`config.mk`:
```
export PLATFORM = ihp-sg13g2
export DESIGN_NAME = rob_retire_ctrl
export DESIGN_NICKNAME = d
export VERILOG_FILES = /design/src/rtl/rob_retire_ctrl.sv
export SDC_FILE = /design/constraint.sdc
export NUM_CORES = 1
export LEC_CHECK = 0
export BUFFER_PORTS_ARGS = -buffer_cell sg13g2_buf_2
export CORE_UTILIZATION = 52
export DETAILED_ROUTE_END_ITERATION = 10
export PLACE_DENSITY = 0.86
export SETUP_SLACK_MARGIN = 0.3
export SLEW_MARGIN = 10
export SYNTH_ARGS = -nofsm -noshare
export SYNTH_HDL_FRONTEND = slang
export SYNTH_SLANG_ARGS = --single-unit
```
`constraint.sdc`:
```
create_clock -name clock -period 5.8 [get_ports clock]
set_input_delay 0.58 -clock clock [delete_from_list [all_inputs] [get_ports clock]]
set_output_delay 0.58 -clock clock [all_outputs]
set_load 0.005 [all_outputs]
```
`src/rtl/rob_retire_ctrl.sv`:
```
// In-order ROB commit controller: selects the longest retirable prefix of the head
// window, packs register writes onto the RF ports, commits one store, raises flush/redirect.
module rob_retire_ctrl #(
    parameter int DEPTH        = 16,
    parameter int EXT_COUNT    = 4,
    parameter int RF_WR        = 2,
    parameter int DEPTHLOG2    = $clog2(DEPTH),
    parameter int EXTCOUNTLOG2 = $clog2(EXT_COUNT)
) (
    input  logic                    clock,
    input  logic                    reset_n,
    input  logic [DEPTHLOG2-1:0]    head_idx,
    input  logic                    rob_empty,
    input  logic [EXT_COUNT-1:0]    slot_valid,
    input  logic [4:0]              slot_dest_reg   [EXT_COUNT],
    input  logic [EXT_COUNT-1:0]    slot_dest_valid,
    input  logic [31:0]             slot_result     [EXT_COUNT],
    input  logic [EXT_COUNT-1:0]    slot_is_store,
    input  logic [EXT_COUNT-1:0]    slot_mispredict,
    input  logic [31:0]             slot_target     [EXT_COUNT],
    input  logic                    commit_stall,
    input  logic                    store_ready,
    output logic                    consume,
    output logic [EXTCOUNTLOG2-1:0] consume_count,
    output logic                    store_commit,
    output logic                    flush,
    output logic [DEPTHLOG2-1:0]    flush_idx,
    output logic                    redirect_valid,
    output logic [31:0]             redirect_pc,
    output logic [RF_WR-1:0]        rf_we,
    output logic [4:0]              rf_waddr        [RF_WR],
    output logic [31:0]             rf_wdata        [RF_WR],
    output logic [31:0]             retired_total
);

    typedef enum logic {RUN, HOLD} state_t;

    state_t state, state_next;

    logic [EXT_COUNT-1:0]    wr_bit, next_valid, next_wr, next_st;
    logic [EXT_COUNT-1:0]    take;
    logic                    active, done, in_delay, grp_flush;
    logic [EXTCOUNTLOG2-1:0] br_slot;
    int                      grp_n, wr_cnt, st_cnt, pair_wr, pair_st, fi_sum, k;

    logic [RF_WR-1:0]        rf_we_d;
    logic [4:0]              rf_waddr_d [RF_WR];
    logic [31:0]             rf_wdata_d [RF_WR];
    logic [32:0]             total_sum;

    // Gating on reset_n forces the combinational strobes low while reset is held.
    assign active     = reset_n && (state == RUN) && !commit_stall && !rob_empty;
    assign next_valid = slot_valid >> 1;
    assign next_wr    = wr_bit >> 1;
    assign next_st    = slot_is_store >> 1;

    always_comb begin
        for (int i = 0; i < EXT_COUNT; i++) begin
            wr_bit[i] = slot_dest_valid[i] && (slot_dest_reg[i] != 5'd0);
        end
    end

    // NOTE: the scan carries running counts from slot to slot inside one evaluation,
    // so these are blocking assignments, and every variable gets its default first
    // so no latch is inferred.
    always_comb begin
        grp_n     = 0;
        wr_cnt    = 0;
        st_cnt    = 0;
        pair_wr   = 0;
        pair_st   = 0;
        in_delay  = 1'b0;
        grp_flush = 1'b0;
        br_slot   = '0;
        take      = '0;
        done      = !active;
        for (int i = 0; i < EXT_COUNT; i++) begin
            if (!done) begin
                if (in_delay) begin
                    // Delay slot of the mispredicted branch: its limits were checked with the branch.
                    take[i] = 1'b1;
                    grp_n++;
                    done = 1'b1;
                end else if (!slot_valid[i]) begin
                    done = 1'b1;
                end else if (slot_mispredict[i]) begin
                    pair_wr = int'(wr_bit[i]) + int'(next_wr[i]);
                    pair_st = int'(slot_is_store[i]) + int'(next_st[i]);
                    if (next_valid[i] && (wr_cnt + pair_wr <= RF_WR) &&
                        (st_cnt + pair_st <= 1) && ((pair_st == 0) || store_ready)) begin
                        take[i]   = 1'b1;
                        grp_n++;
                        wr_cnt    = wr_cnt + pair_wr;
                        st_cnt    = st_cnt + pair_st;
                        in_delay  = 1'b1;
                        grp_flush = 1'b1;
                        br_slot   = EXTCOUNTLOG2'(i);
                    end else begin
                        done = 1'b1;
                    end
                end else if (wr_cnt + int'(wr_bit[i]) > RF_WR) begin
                    done = 1'b1;
                end else if (slot_is_store[i] && ((st_cnt > 0) || !store_ready)) begin
                    done = 1'b1;
                end else begin
                    take[i] = 1'b1;
                    grp_n++;
                    wr_cnt  = wr_cnt + int'(wr_bit[i]);
                    st_cnt  = st_cnt + int'(slot_is_store[i]);
                end
            end
        end
    end

    always_comb begin
        fi_sum = int'(head_idx) + int'(br_slot);
        if (fi_sum >= DEPTH) fi_sum = fi_sum - DEPTH;
        consume        = (grp_n > 0);
        consume_count  = EXTCOUNTLOG2'(grp_n - 1);
        store_commit   = (st_cnt > 0);
        flush          = grp_flush;
        redirect_valid = grp_flush;
        flush_idx      = grp_flush ? DEPTHLOG2'(fi_sum) : '0;
        redirect_pc    = grp_flush ? slot_target[br_slot] : 32'd0;
    end

    // Register writes of the retiring slots, packed in slot order onto ports 0..k-1.
    always_comb begin
        k       = 0;
        rf_we_d = '0;
        for (int p = 0; p < RF_WR; p++) begin
            rf_waddr_d[p] = '0;
            rf_wdata_d[p] = '0;
        end
        for (int i = 0; i < EXT_COUNT; i++) begin
            if (take[i] && wr_bit[i]) begin
                for (int p = 0; p < RF_WR; p++) begin
                    if (p == k) begin
                        rf_we_d[p]    = 1'b1;
                        rf_waddr_d[p] = slot_dest_reg[i];
                        rf_wdata_d[p] = slot_result[i];
                    end
                end
                k++;
            end
        end
    end

    always_comb begin
        state_next = state;
        case (state)
            RUN:     if (grp_flush) state_next = HOLD;
            HOLD:    state_next = RUN;
            default: state_next = RUN;
        endcase
    end

    assign total_sum = {1'b0, retired_total} + 33'(grp_n);

    // NOTE: every register here, including the RF port outputs, takes the async reset,
    // so an RF write in flight when reset arrives is dropped rather than delivered.
    always_ff @(posedge clock or negedge reset_n) begin
        if (!reset_n) begin
            state         <= RUN;
            rf_we         <= '0;
            retired_total <= '0;
            for (int p = 0; p < RF_WR; p++) begin
                rf_waddr[p] <= '0;
                rf_wdata[p] <= '0;
            end
        end else begin
            state         <= state_next;
            rf_we         <= rf_we_d;
            retired_total <= total_sum[32] ? 32'hFFFF_FFFF : total_sum[31:0];
            for (int p = 0; p < RF_WR; p++) begin
                rf_waddr[p] <= rf_waddr_d[p];
                rf_wdata[p] <= rf_wdata_d[p];
            end
        end
    end

endmodule

```
==> results of run 1 <==
==> metal layers <==
layer | GRT usage | vias up | part of all wire
Metal1 | - | 4543 | -
Metal2 | 0.353 | 4320 | 0.47
Metal4 | 0.00907 | 10 | 0.059
Metal3 | 0.245 | 413 | 0.47
Metal5 | 0.000808 | - | 0.0025
==> cell usage in the layout (no fill, tap or decap), types with 3 or more instances in the layout <==
cell type / netlist / final
nand3_1: 62 / 62
a221oi_1: 39 / 39
nand4_1: 24 / 24
nor4_2: 3 / 3
buf_16: 0 / 16
dfrbpq_1: 109 / 109
nor2b_1: 34 / 34
buf_2: 20 / 447
nand2_1: 126 / 126
nor3_1: 6 / 6
and3_1: 8 / 8
nor2_1: 33 / 33
a21oi_1: 104 / 104
buf_1: 60 / 117
mux2_1: 15 / 15
inv_1: 30 / 33
o21ai_1: 55 / 55
xor2_1: 3 / 3
nand2b_1: 7 / 7
a21o_1: 56 / 56
and2_1: 26 / 26
and4_1: 9 / 9
nor4_1: 4 / 4
a22oi_1: 78 / 78
xnor2_1: 19 / 19
or2_1: 3 / 3
nand3b_1: 4 / 4
==> worst register-to-register path: cells and delay by family, from the launching register on <==
kind            cells  stage delay [ns]
simple gates        9             1.53
compound gates      4             0.98
buf+inv             4             0.75
flops               1             0.18
==> report_power, final <==
part	total, mW	switching, mW	internal [mW]
registers	1.04	0.00704	1.03
clock network	0.629	0.214	0.414
logic	0.188	0.0973	0.0909
==> logic make-up after synthesis <==
kind of cell           after synthesis
AO/OA/AOI/OAI                      334
XOR/XNOR                            22
buffers and inverters              128
flip-flops                         109
multiplexers                        15
AND/OR/NAND/NOR                    359
==> sequential cells by signal, indices dropped and copies added, names as in the netlist <==
register	cells
retired_total	32
rf_waddr	10
rf_wdata	64
rf_we	2
state	1
==> final timing paths <==
check / start / end / slack [ns] / cells past startpoint
setup / recovery: store_ready / redirect_pc[24] / 1.73 / 16
hold / removal: retired_total[18] / retired_total[18] / 0.31 / 2
setup reg to reg: state / rf_wdata[15] / 2.26 / 17
hold reg to reg: retired_total[18] / retired_total[18] / 0.31 / 2
max in group asynchronous: reset_n / retired_total[17] / 4.09 / 6
min in group asynchronous: reset_n / rf_wdata[46] / 0.73 / 2
==> metrics by stage <==
stage / worst slack, ns / power, mW
global route: 1.43 / 1.90
floorplan: 2.74 / 1.12
detailed placement: 1.78 / 1.23
finish: 1.73 / 1.86
global placement: 1.87 / 1.23
CTS: 1.81 / 1.86
==> final cells by class <==
class                           count  area, sq um
Inverter                           31          171
Multi-Input combinational cell    730         7380
Clock inverter                      3         16.3
Fill cell                        1242         7200
Clock buffer                       17          749
Timing Repair Buffer              564         4900
Sequential cell                   109         5340
==> flow_summary.json, run 1 <==
{
  "run_status": "finished with violations",
  "violations": "max-fanout violations",
  "core_area_sq_mm": 0.0258,
  "overflow": 0,
  "die-area_sq_mm": 0.0391,
  "hold_buffers": 0,
  "worst-setup-path-type": "in -> out",
  "synth_comb_area_leader": "compound AO/OA/AOI/OAI gates",
  "drv_fanout": 1,
  "cts_tree": "built",
  "vias_per_cell": 6.39,
  "synth.distinct_cells": 36,
  "finalClockSkew_ns": 0.00473,
  "post_cts_resized": 0,
  "dr.pass1.iters": 5,
  "tap_cells": 0,
  "cts.sinks": 109,
  "critPathBufInv": 6,
  "synthFlopType": "dfrbpq_1",
  "clk_latency_ns": 0.30,
  "post-route-drc-count": 0,
  "synth.most_common_cell": "nand2_1",
  "grt_pass1_wl_um": 65900,
  "critPathMaxStageDelay_ns": 0.43,
  "io_buffers": 447,
  "syn_nets": 1268,
  "layout-drive-gt1-share": 0.328,
  "setup_viol": 0,
  "syn-cell-area_sq_mm": 0.0138,
  "min_period_over_period": 0.701,
  "holdWs_ns": 0.307,
  "nets": 1754,
  "synth.top_cell.area_share": 0.388,
  "path_common_cell": "buf_1",
  "synth.ff_latch_count": 109,
  "hold_violations": 0,
  "final_util": 0.720,
  "synth_area_leader_cell": "dfrbpq_1",
  "clockBufferDepth": 2,
  "antenna_found_initial": 0,
  "grt_max_degree": 17,
  "grt_pass1_vias": 8864,
  "end_kind": "output pin",
  "synthSimpleGateAreaFrac": 0.231,
  "cp_cell_sequence": "buf_2 > nand2b_1 > nand4_1 > a221oi_1 > nand2b_1 > a221oi_1 > or4_1 > a221oi_1 > and2_1 > buf_1 > buf_1 > buf_1 > buf_1 > a21oi_1 > a21oi_1 > buf_2",
  "root_buffer": "buf_8",
  "min_path_type": "reg -> reg",
  "design_area_sq_mm": 0.0186,
  "insertedDiodeCount": 0,
  "finalCriticalPeriod_ns": 4.07,
  "dp.cells": 1434,
  "timing.fmax_mhz": 246,
  "routed-wl-metal4_um": 2710,
  "worstPathArrival_ns": 3.49,
  "metal3_length_um": 21700,
  "worstPathMaxFanout": 8,
  "required_ns": 5.22,
  "cts_setup_buffers": 0,
  "drv_slew": 0,
  "synth_compound_area_frac": 0.261,
  "io_pins": 451,
  "post_drt_wl_per_cell_um": 31.6,
  "routabilityCongestion": 0.716,
  "synthTopCellsByCount": "126 x nand2_1, 109 x dfrbpq_1, 104 x a21oi_1",
  "p_leak_nw": 579,
  "areaGrowthSynthToFinish_pct": 34.8,
  "die_h_um": 198,
  "maxSlewHeadroom": 0.797,
  "grt_util_all_layers": 0.149,
  "drv_cap": 0,
  "first_iter_violations": 790,
  "routed_wl_um": 45900,
  "finalSetupTns_ns": 0,
  "synthMuxAreaShare": 0.0198,
  "wl_metal2_um": 21400,
  "rsz0062_at_grt": "no",
  "die_w_um": 198,
  "peakVddDrop_v": 0.00336,
  "htreeDepth": 4,
  "path_delay_family": "simple AND/OR/NAND/NOR gates",
  "synth_area_per_cell_sq_um": 14.2,
  "synth-seq-area-share": 0.388,
  "ys.warnings.count": 1,
  "synthCells": 967,
  "slowest_stage": "a221oi_1",
  "cellPowerDensity_mw_per_mm2": 100,
  "hpwl_um": 38800,
  "instances_no_fill": 1454,
  "worst_pin_slew_ns": 0.509,
  "antenna_left": 0,
  "rows": 42,
  "yosys-top-cells-area": "dfrbpq_1 39%, a21oi_1 6.9%, nand2_1 6.6%",
  "synthXorXnorAreaFrac": 0.0232,
  "clk_pin_slew_ns": 0.03,
  "startpoint_type": "input pin",
  "vias": 9286,
  "numCtsBuffers": 17,
  "dpl-instance-area_sq_mm": 0.0178,
  "start_util": 0.535
}
Power figures use the tool's default switching activity.
==> inputs of run 2 (changes only) <==
--- a/config.mk
+++ b/config.mk
@@ -6,9 +6,9 @@
 export NUM_CORES = 1
 export LEC_CHECK = 0
 export BUFFER_PORTS_ARGS = -buffer_cell sg13g2_buf_2
-export CORE_UTILIZATION = 52
+export CORE_UTILIZATION = 48
 export DETAILED_ROUTE_END_ITERATION = 10
-export PLACE_DENSITY = 0.86
+export PLACE_DENSITY = 0.8
 export SETUP_SLACK_MARGIN = 0.3
 export SLEW_MARGIN = 10
 export SYNTH_ARGS = -nofsm -noshare
==> constraint.sdc (replaced) <==
create_clock -name clock -period 3.75 [get_ports clock]
set_input_delay 0.375 -clock clock [delete_from_list [all_inputs] [get_ports clock]]
set_output_delay 0.375 -clock clock [all_outputs]
set_load 0.005 [all_outputs]
==> run 2 against run 1 <==
The run still ends with max-fanout violations unresolved. Wire length rose by 0.99%. Worst hold slack got worse by 0.061 ns. Utilization fell by 5.4 points. Power is 55% higher. Clock skew barely moved. Sequential cell count unchanged. Die area up 6.8%. Design area is 0.86% higher. Clock power increased by 55%. Sequential share of layout area fell by 0.25 points. Via count rose by 1.1%. Worst setup slack got worse by 1.2 ns. Critical path type unchanged. Largest power group unchanged. Highest routed layer unchanged.
==> flow_summary.json, run 2 (synthesized netlist as in run 1, its figures left out) <==
{
  "hpwl_um": 39100,
  "nets": 1772,
  "layout_commonest_cell": "buf_2",
  "die_w_um": 204,
  "insertedDiodeCount": 0,
  "worstPathMaxFanout": 8,
  "reg2reg_setup_slack_ns": 0.65,
  "grt_pass1_wl_um": 67100,
  "end_kind": "output pin",
  "grt_max_degree": 17,
  "antenna_found_initial": 0,
  "hold_buffers": 0,
  "drv_cap": 0,
  "cellPowerDensity_mw_per_mm2": 153,
  "worst-setup-path-type": "in -> out",
  "rsz0062_at_grt": "no",
  "regToRegEndpoint": "rf_wdata[61]",
  "grt_util_all_layers": 0.142,
  "drv_slew": 0,
  "antenna_left": 0,
  "gr-usage-metal4": 0.00639,
  "largest_reg_flops": 64,
  "layout-drive-gt1-share": 0.331,
  "drv_fanout": 1,
  "post_drt_wl_per_cell_um": 31.5,
  "die-area_sq_mm": 0.0418,
  "largestRegisters": "rf_wdata (64), retired_total (32), rf_waddr (10)",
  "clockBufferDepth": 2,
  "hold_violations": 0,
  "metal3_usage": 0.242,
  "min_period_over_period": 0.870,
  "min_path_type": "in -> reg",
  "first_iter_violations": 613,
  "post-route-drc-count": 0,
  "min-delay-start": "slot_result[12]",
  "regMostFlops": "rf_wdata",
  "finalClockSkew_ns": 0.00493,
  "clk_pin_slew_ns": 0.03,
  "core_area_sq_mm": 0.0281,
  "start_util": 0.490,
  "regArea_sq_mm": 0.00534,
  "hold_end": "rf_wdata[12]",
  "worst_pin_slew_ns": 0.545,
  "cts_tree": "built",
  "vias_per_cell": 6.38,
  "dp.cells": 1446,
  "multi_input_area_sq_mm": 0.00738,
  "routed_wl_um": 46300,
  "io_buffers": 447,
  "dr.pass1.iters": 5,
  "finalCriticalPeriod_ns": 3.26,
  "areaGrowthSynthToFinish_pct": 35.9,
  "tap_cells": 0,
  "p_leak_nw": 715,
  "routabilityCongestion": 0.716,
  "die_h_um": 204,
  "r2r_cells": 18,
  "violations": "max-fanout violations",
  "min_path_cells": 3,
  "worstPathArrival_ns": 2.89,
  "numCtsBuffers": 17,
  "startpoint_type": "input pin",
  "peakVddDrop_v": 0.00768,
  "timing.fmax_mhz": 307,
  "setup_viol": 0,
  "top_usage_layer": "Metal2",
  "required_ns": 3.38,
  "reg2reg_from": "state",
  "layout_common_cells": "454 x buf_2, 127 x buf_1, 126 x nand2_1, 109 x dfrbpq_1, 104 x a21oi_1",
  "grt_pass1_vias": 9133,
  "finalSetupTns_ns": 0,
  "rows": 44,
  "run_status": "finished with violations",
  "clk_latency_ns": 0.30,
  "root_buffer": "buf_8",
  "io_pins": 451,
  "htreeDepth": 4,
  "grt_use_metal2": 0.328,
  "overflow": 0,
  "cts.sinks": 109,
  "vias": 9390,
  "fill_cells": 1431,
  "maxSlewHeadroom": 0.783,
  "instances_no_fill": 1472
}
[run 2: cell types whose count changed in the layout (fill, tap and decap cells not counted)]
| cell | previous run | this run |
|---|---|---|
| and2_1 | 26 | 25 |
| and2_2 | 0 | 1 |
| buf_1 | 117 | 127 |
| buf_2 | 447 | 454 |
| buf_4 | 0 | 1 |
| nor3_1 | 6 | 5 |
| nor3_2 | 1 | 2 |
[run 2: how the worst max path moves through the flow]
stage,cells past startpoint,slack (ns),to,start
after global placement,16,0.27,rf_wdata[10],store_ready
after CTS,16,0.31,redirect_pc[20],state
after detailed placement,18,0.24,rf_waddr[9],store_ready
final,17,0.49,redirect_pc[20],slot_dest_reg[17]
after floorplan,17,1.10,flush_idx[3],slot_dest_reg[17]
after global routing,17,0.29,redirect_pc[31],slot_dest_reg[17]
[run 2: cell type report]
cell class                      count  share of cell area
Clock buffer                       17              0.0400
Clock inverter                      3            0.000873
Inverter                           31             0.00911
Multi-Input combinational cell    730               0.395
Sequential cell                   109               0.285
Timing Repair Buffer              582               0.270
[run 2: worst max-delay path: stages]
cell	delay (ns)
buf_2	0.06
nor4_2	0.17
a21o_1	0.17
buf_1	0.17
mux2_1	0.23
nand4_1	0.09
and2_1	0.16
nand3b_1	0.11
a221oi_1	0.26
and2_2	0.21
buf_1	0.16
buf_1	0.15
buf_2	0.15
buf_2	0.13
a221oi_1	0.10
a21oi_1	0.09
buf_2	0.10
[run 2: per-layer routing]
metal	wire length, um	vias up
Metal5	82	-
Metal4	2700	14
Metal3	22700	437
Metal2	20800	4351
Metal1	-	4588
[run 2: where the power goes]
| group | internal (mW) | switching, mW |
|---|---|---|
| clock | 0.641 | 0.330 |
| combinational | 0.142 | 0.148 |
| sequential | 1.60 | 0.0126 |
| total | 2.38 | 0.491 |
[run 2: through the flow]
| step | worst slack, ns | total power [mW] | area [sq um] | utilization | hold slack [ns] |
|---|---|---|---|---|---|
| global placement | 0.271 | 1.90 | 17900 | 0.636 | 0.289 |
| detailed placement | 0.242 | 1.91 | 17900 | 0.636 | 0.305 |
| finish | 0.487 | 2.87 | 18700 | 0.666 | 0.246 |
| global route | 0.289 | 2.95 | 18700 | 0.666 | 0.227 |
| floorplan | 1.10 | 1.73 | 13800 | - | 0.279 |
| CTS | 0.305 | 2.87 | 18600 | 0.664 | 0.226 |
[run 2: timing repair]
item / 4_1_cts / 5_1_grt
endpoints found under the setup margin: 0 / 46
setup buffers: 0 / 6
hold endpoints to repair: 0 / 0
resized for setup: 0 / 6
==> inputs of run 3 (changes only) <==
==> constraint.sdc (replaced) <==
create_clock -name clock -period 3.1 [get_ports clock]
set_input_delay 0.31 -clock clock [delete_from_list [all_inputs] [get_ports clock]]
set_output_delay 0.31 -clock clock [all_outputs]
set_load 0.005 [all_outputs]
==> run 3 against run 2 <==
The flow still finishes with violations (max-fanout violations). Sequential share of layout area is 0.58 points lower. Combinational power rose by 22%. Worst setup slack worse by 0.13 ns. Die area stayed put. Sequential cell count did not move. Utilization grew 1.4 points. First-iteration DRC count up 37%. Clock skew rose by 0.0036 ns. Critical path depth decreased by 2. Clock-buffer cell count unchanged. Register-to-register slack worse by 0.27 ns. Critical endpoint is now redirect_pc[9]. Largest power group unchanged.
==> flow_summary.json, run 3 (synthesized netlist as in run 1, its figures left out) <==
{
  "io_pins": 451,
  "vias": 9567,
  "hold_buffers": 0,
  "htreeDepth": 4,
  "regMostFlops": "rf_wdata",
  "cp_cell_sequence": "nor2_2 > nand4_1 > buf_1 > a221oi_1 > nand2b_1 > a221oi_1 > or4_1 > a221oi_1 > and2_1 > buf_8 > buf_2 > buf_4 > a221oi_1 > a21oi_1 > buf_2",
  "largestRegisters": "rf_wdata (64), retired_total (32), rf_waddr (10)",
  "finalClockSkew_ns": 0.00857,
  "hold_violations": 0,
  "grt_pass1_wl_um": 68700,
  "clk_pin_slew_ns": 0.03,
  "post_drt_wl_per_cell_um": 31.3,
  "insertedDiodeCount": 0,
  "tap_cells": 0,
  "cts_tree": "built",
  "dp.cells": 1466,
  "reg2reg_setup_slack_ns": 0.38,
  "clockBufferDepth": 2,
  "dr.pass1.iters": 5,
  "required_ns": 2.79,
  "layout_common_cells": "476 x buf_2, 133 x buf_1, 125 x nand2_1, 108 x dfrbpq_1, 104 x a21oi_1",
  "numCtsBuffers": 17,
  "vias_per_cell": 6.35,
  "worst_pin_slew_ns": 0.467,
  "violations": "max-fanout violations",
  "antenna_found_initial": 0,
  "finalSetupTns_ns": 0,
  "areaGrowthSynthToFinish_pct": 38.8,
  "routabilityCongestion": 0.704,
  "worstPathMaxFanout": 8,
  "holdWs_ns": 0.179,
  "cellPowerDensity_mw_per_mm2": 182,
  "core_area_sq_mm": 0.0281,
  "cts.sinks": 109,
  "rows": 44,
  "maxSlewHeadroom": 0.814,
  "largest_reg_flops": 64,
  "finalCriticalPeriod_ns": 2.75,
  "nets": 1807,
  "clk_latency_ns": 0.30,
  "routed_wl_um": 47100,
  "timing.fmax_mhz": 364,
  "min_period_over_period": 0.886,
  "end_kind": "output pin",
  "die_w_um": 204,
  "slowest_stage": "a221oi_1",
  "startpoint_type": "register",
  "drv_cap": 0,
  "hpwl_um": 39400,
  "antenna_left": 0,
  "drv_slew": 0,
  "path_common_cell": "a221oi_1",
  "root_buffer": "buf_8",
  "die_h_um": 204,
  "die-area_sq_mm": 0.0418,
  "grt_max_degree": 17,
  "peakVddDrop_v": 0.0124,
  "run_status": "finished with violations",
  "rsz0062_at_grt": "yes",
  "grt_util_all_layers": 0.145,
  "min_path_type": "in -> reg",
  "worstPathArrival_ns": 2.44,
  "critPathMaxStageDelay_ns": 0.23,
  "io_buffers": 447,
  "grt_pass1_vias": 9254,
  "overflow": 0,
  "start_util": 0.490,
  "worst-setup-path-type": "reg -> out",
  "first_iter_violations": 842,
  "p_leak_nw": 691,
  "drv_fanout": 1,
  "layout-drive-gt1-share": 0.348,
  "setup_viol": 0,
  "power_mw": 3.48,
  "layout_commonest_cell": "buf_2",
  "post-route-drc-count": 0,
  "instances_no_fill": 1507
}
[run 3: changes by cell type in the layout (fill, tap and decap cells not counted), sizes merged]
| cell | previous run | this run |
|---|---|---|
| buf | 599 | 634 |
[run 3: cell type report]
cell class	count	area (sq um)
fill	1440	8990
multi-input combinational	730	7410
timing repair buffer	617	5420
sequential	109	5340
clock buffer	17	749
inverter	31	174
clock inverter	3	16.3
[run 3: final timing paths]
check | startpoint | endpoint | cells after the start
worst max-delay path | state | redirect_pc[9] | 15
worst min-delay path | slot_result[2] | rf_wdata[2] | 3
worst max register to register | state | rf_wdata[53] | 17
worst min register to register | retired_total[21] | retired_total[21] | 2
max in group asynchronous | reset_n | rf_wdata[1] | 6
min in group asynchronous | reset_n | state | 1
[run 3: repair_timing]
action,in CTS,in global routing
setup buffers,3,18
endpoints found under the hold margin,0,0
pin swaps,3,18
endpoints found under the setup margin,29,138
gates resized for setup,10,36
[run 3: report_power, final]
part	switching (mW)	internal, mW	total [mW]
clock	0.406	0.775	1.18
sequential	0.0159	1.93	1.95
combinational	0.180	0.175	0.355
total	0.602	2.88	3.48
[run 3: worst max-delay path, delay by kind of cell (launching register included)]
family / cells / cell delay, ns
flip-flops: 1 / 0.19
buffers and inverters: 5 / 0.55
AO/OA/AOI/OAI: 5 / 0.70
AND/OR/NAND/NOR: 5 / 0.70
[run 3: stage by stage]
stage               utilization  area [sq um]  setup WS (ns)
floorplan                     -         13800          0.585
global placement          0.642         18000         0.0950
detailed placement        0.642         18000         0.0269
CTS                       0.671         18800          0.273
global route              0.680         19100          0.163
finish                    0.680         19100          0.352
[run 3: layer usage]
layer	wire, um	GRT usage	vias up	share of wire
Metal5	10	0	-	0.00021
Metal4	2920	0.00458	6	0.062
Metal3	22900	0.245	495	0.49
Metal2	21300	0.338	4411	0.45
Metal1	-	-	4655	-
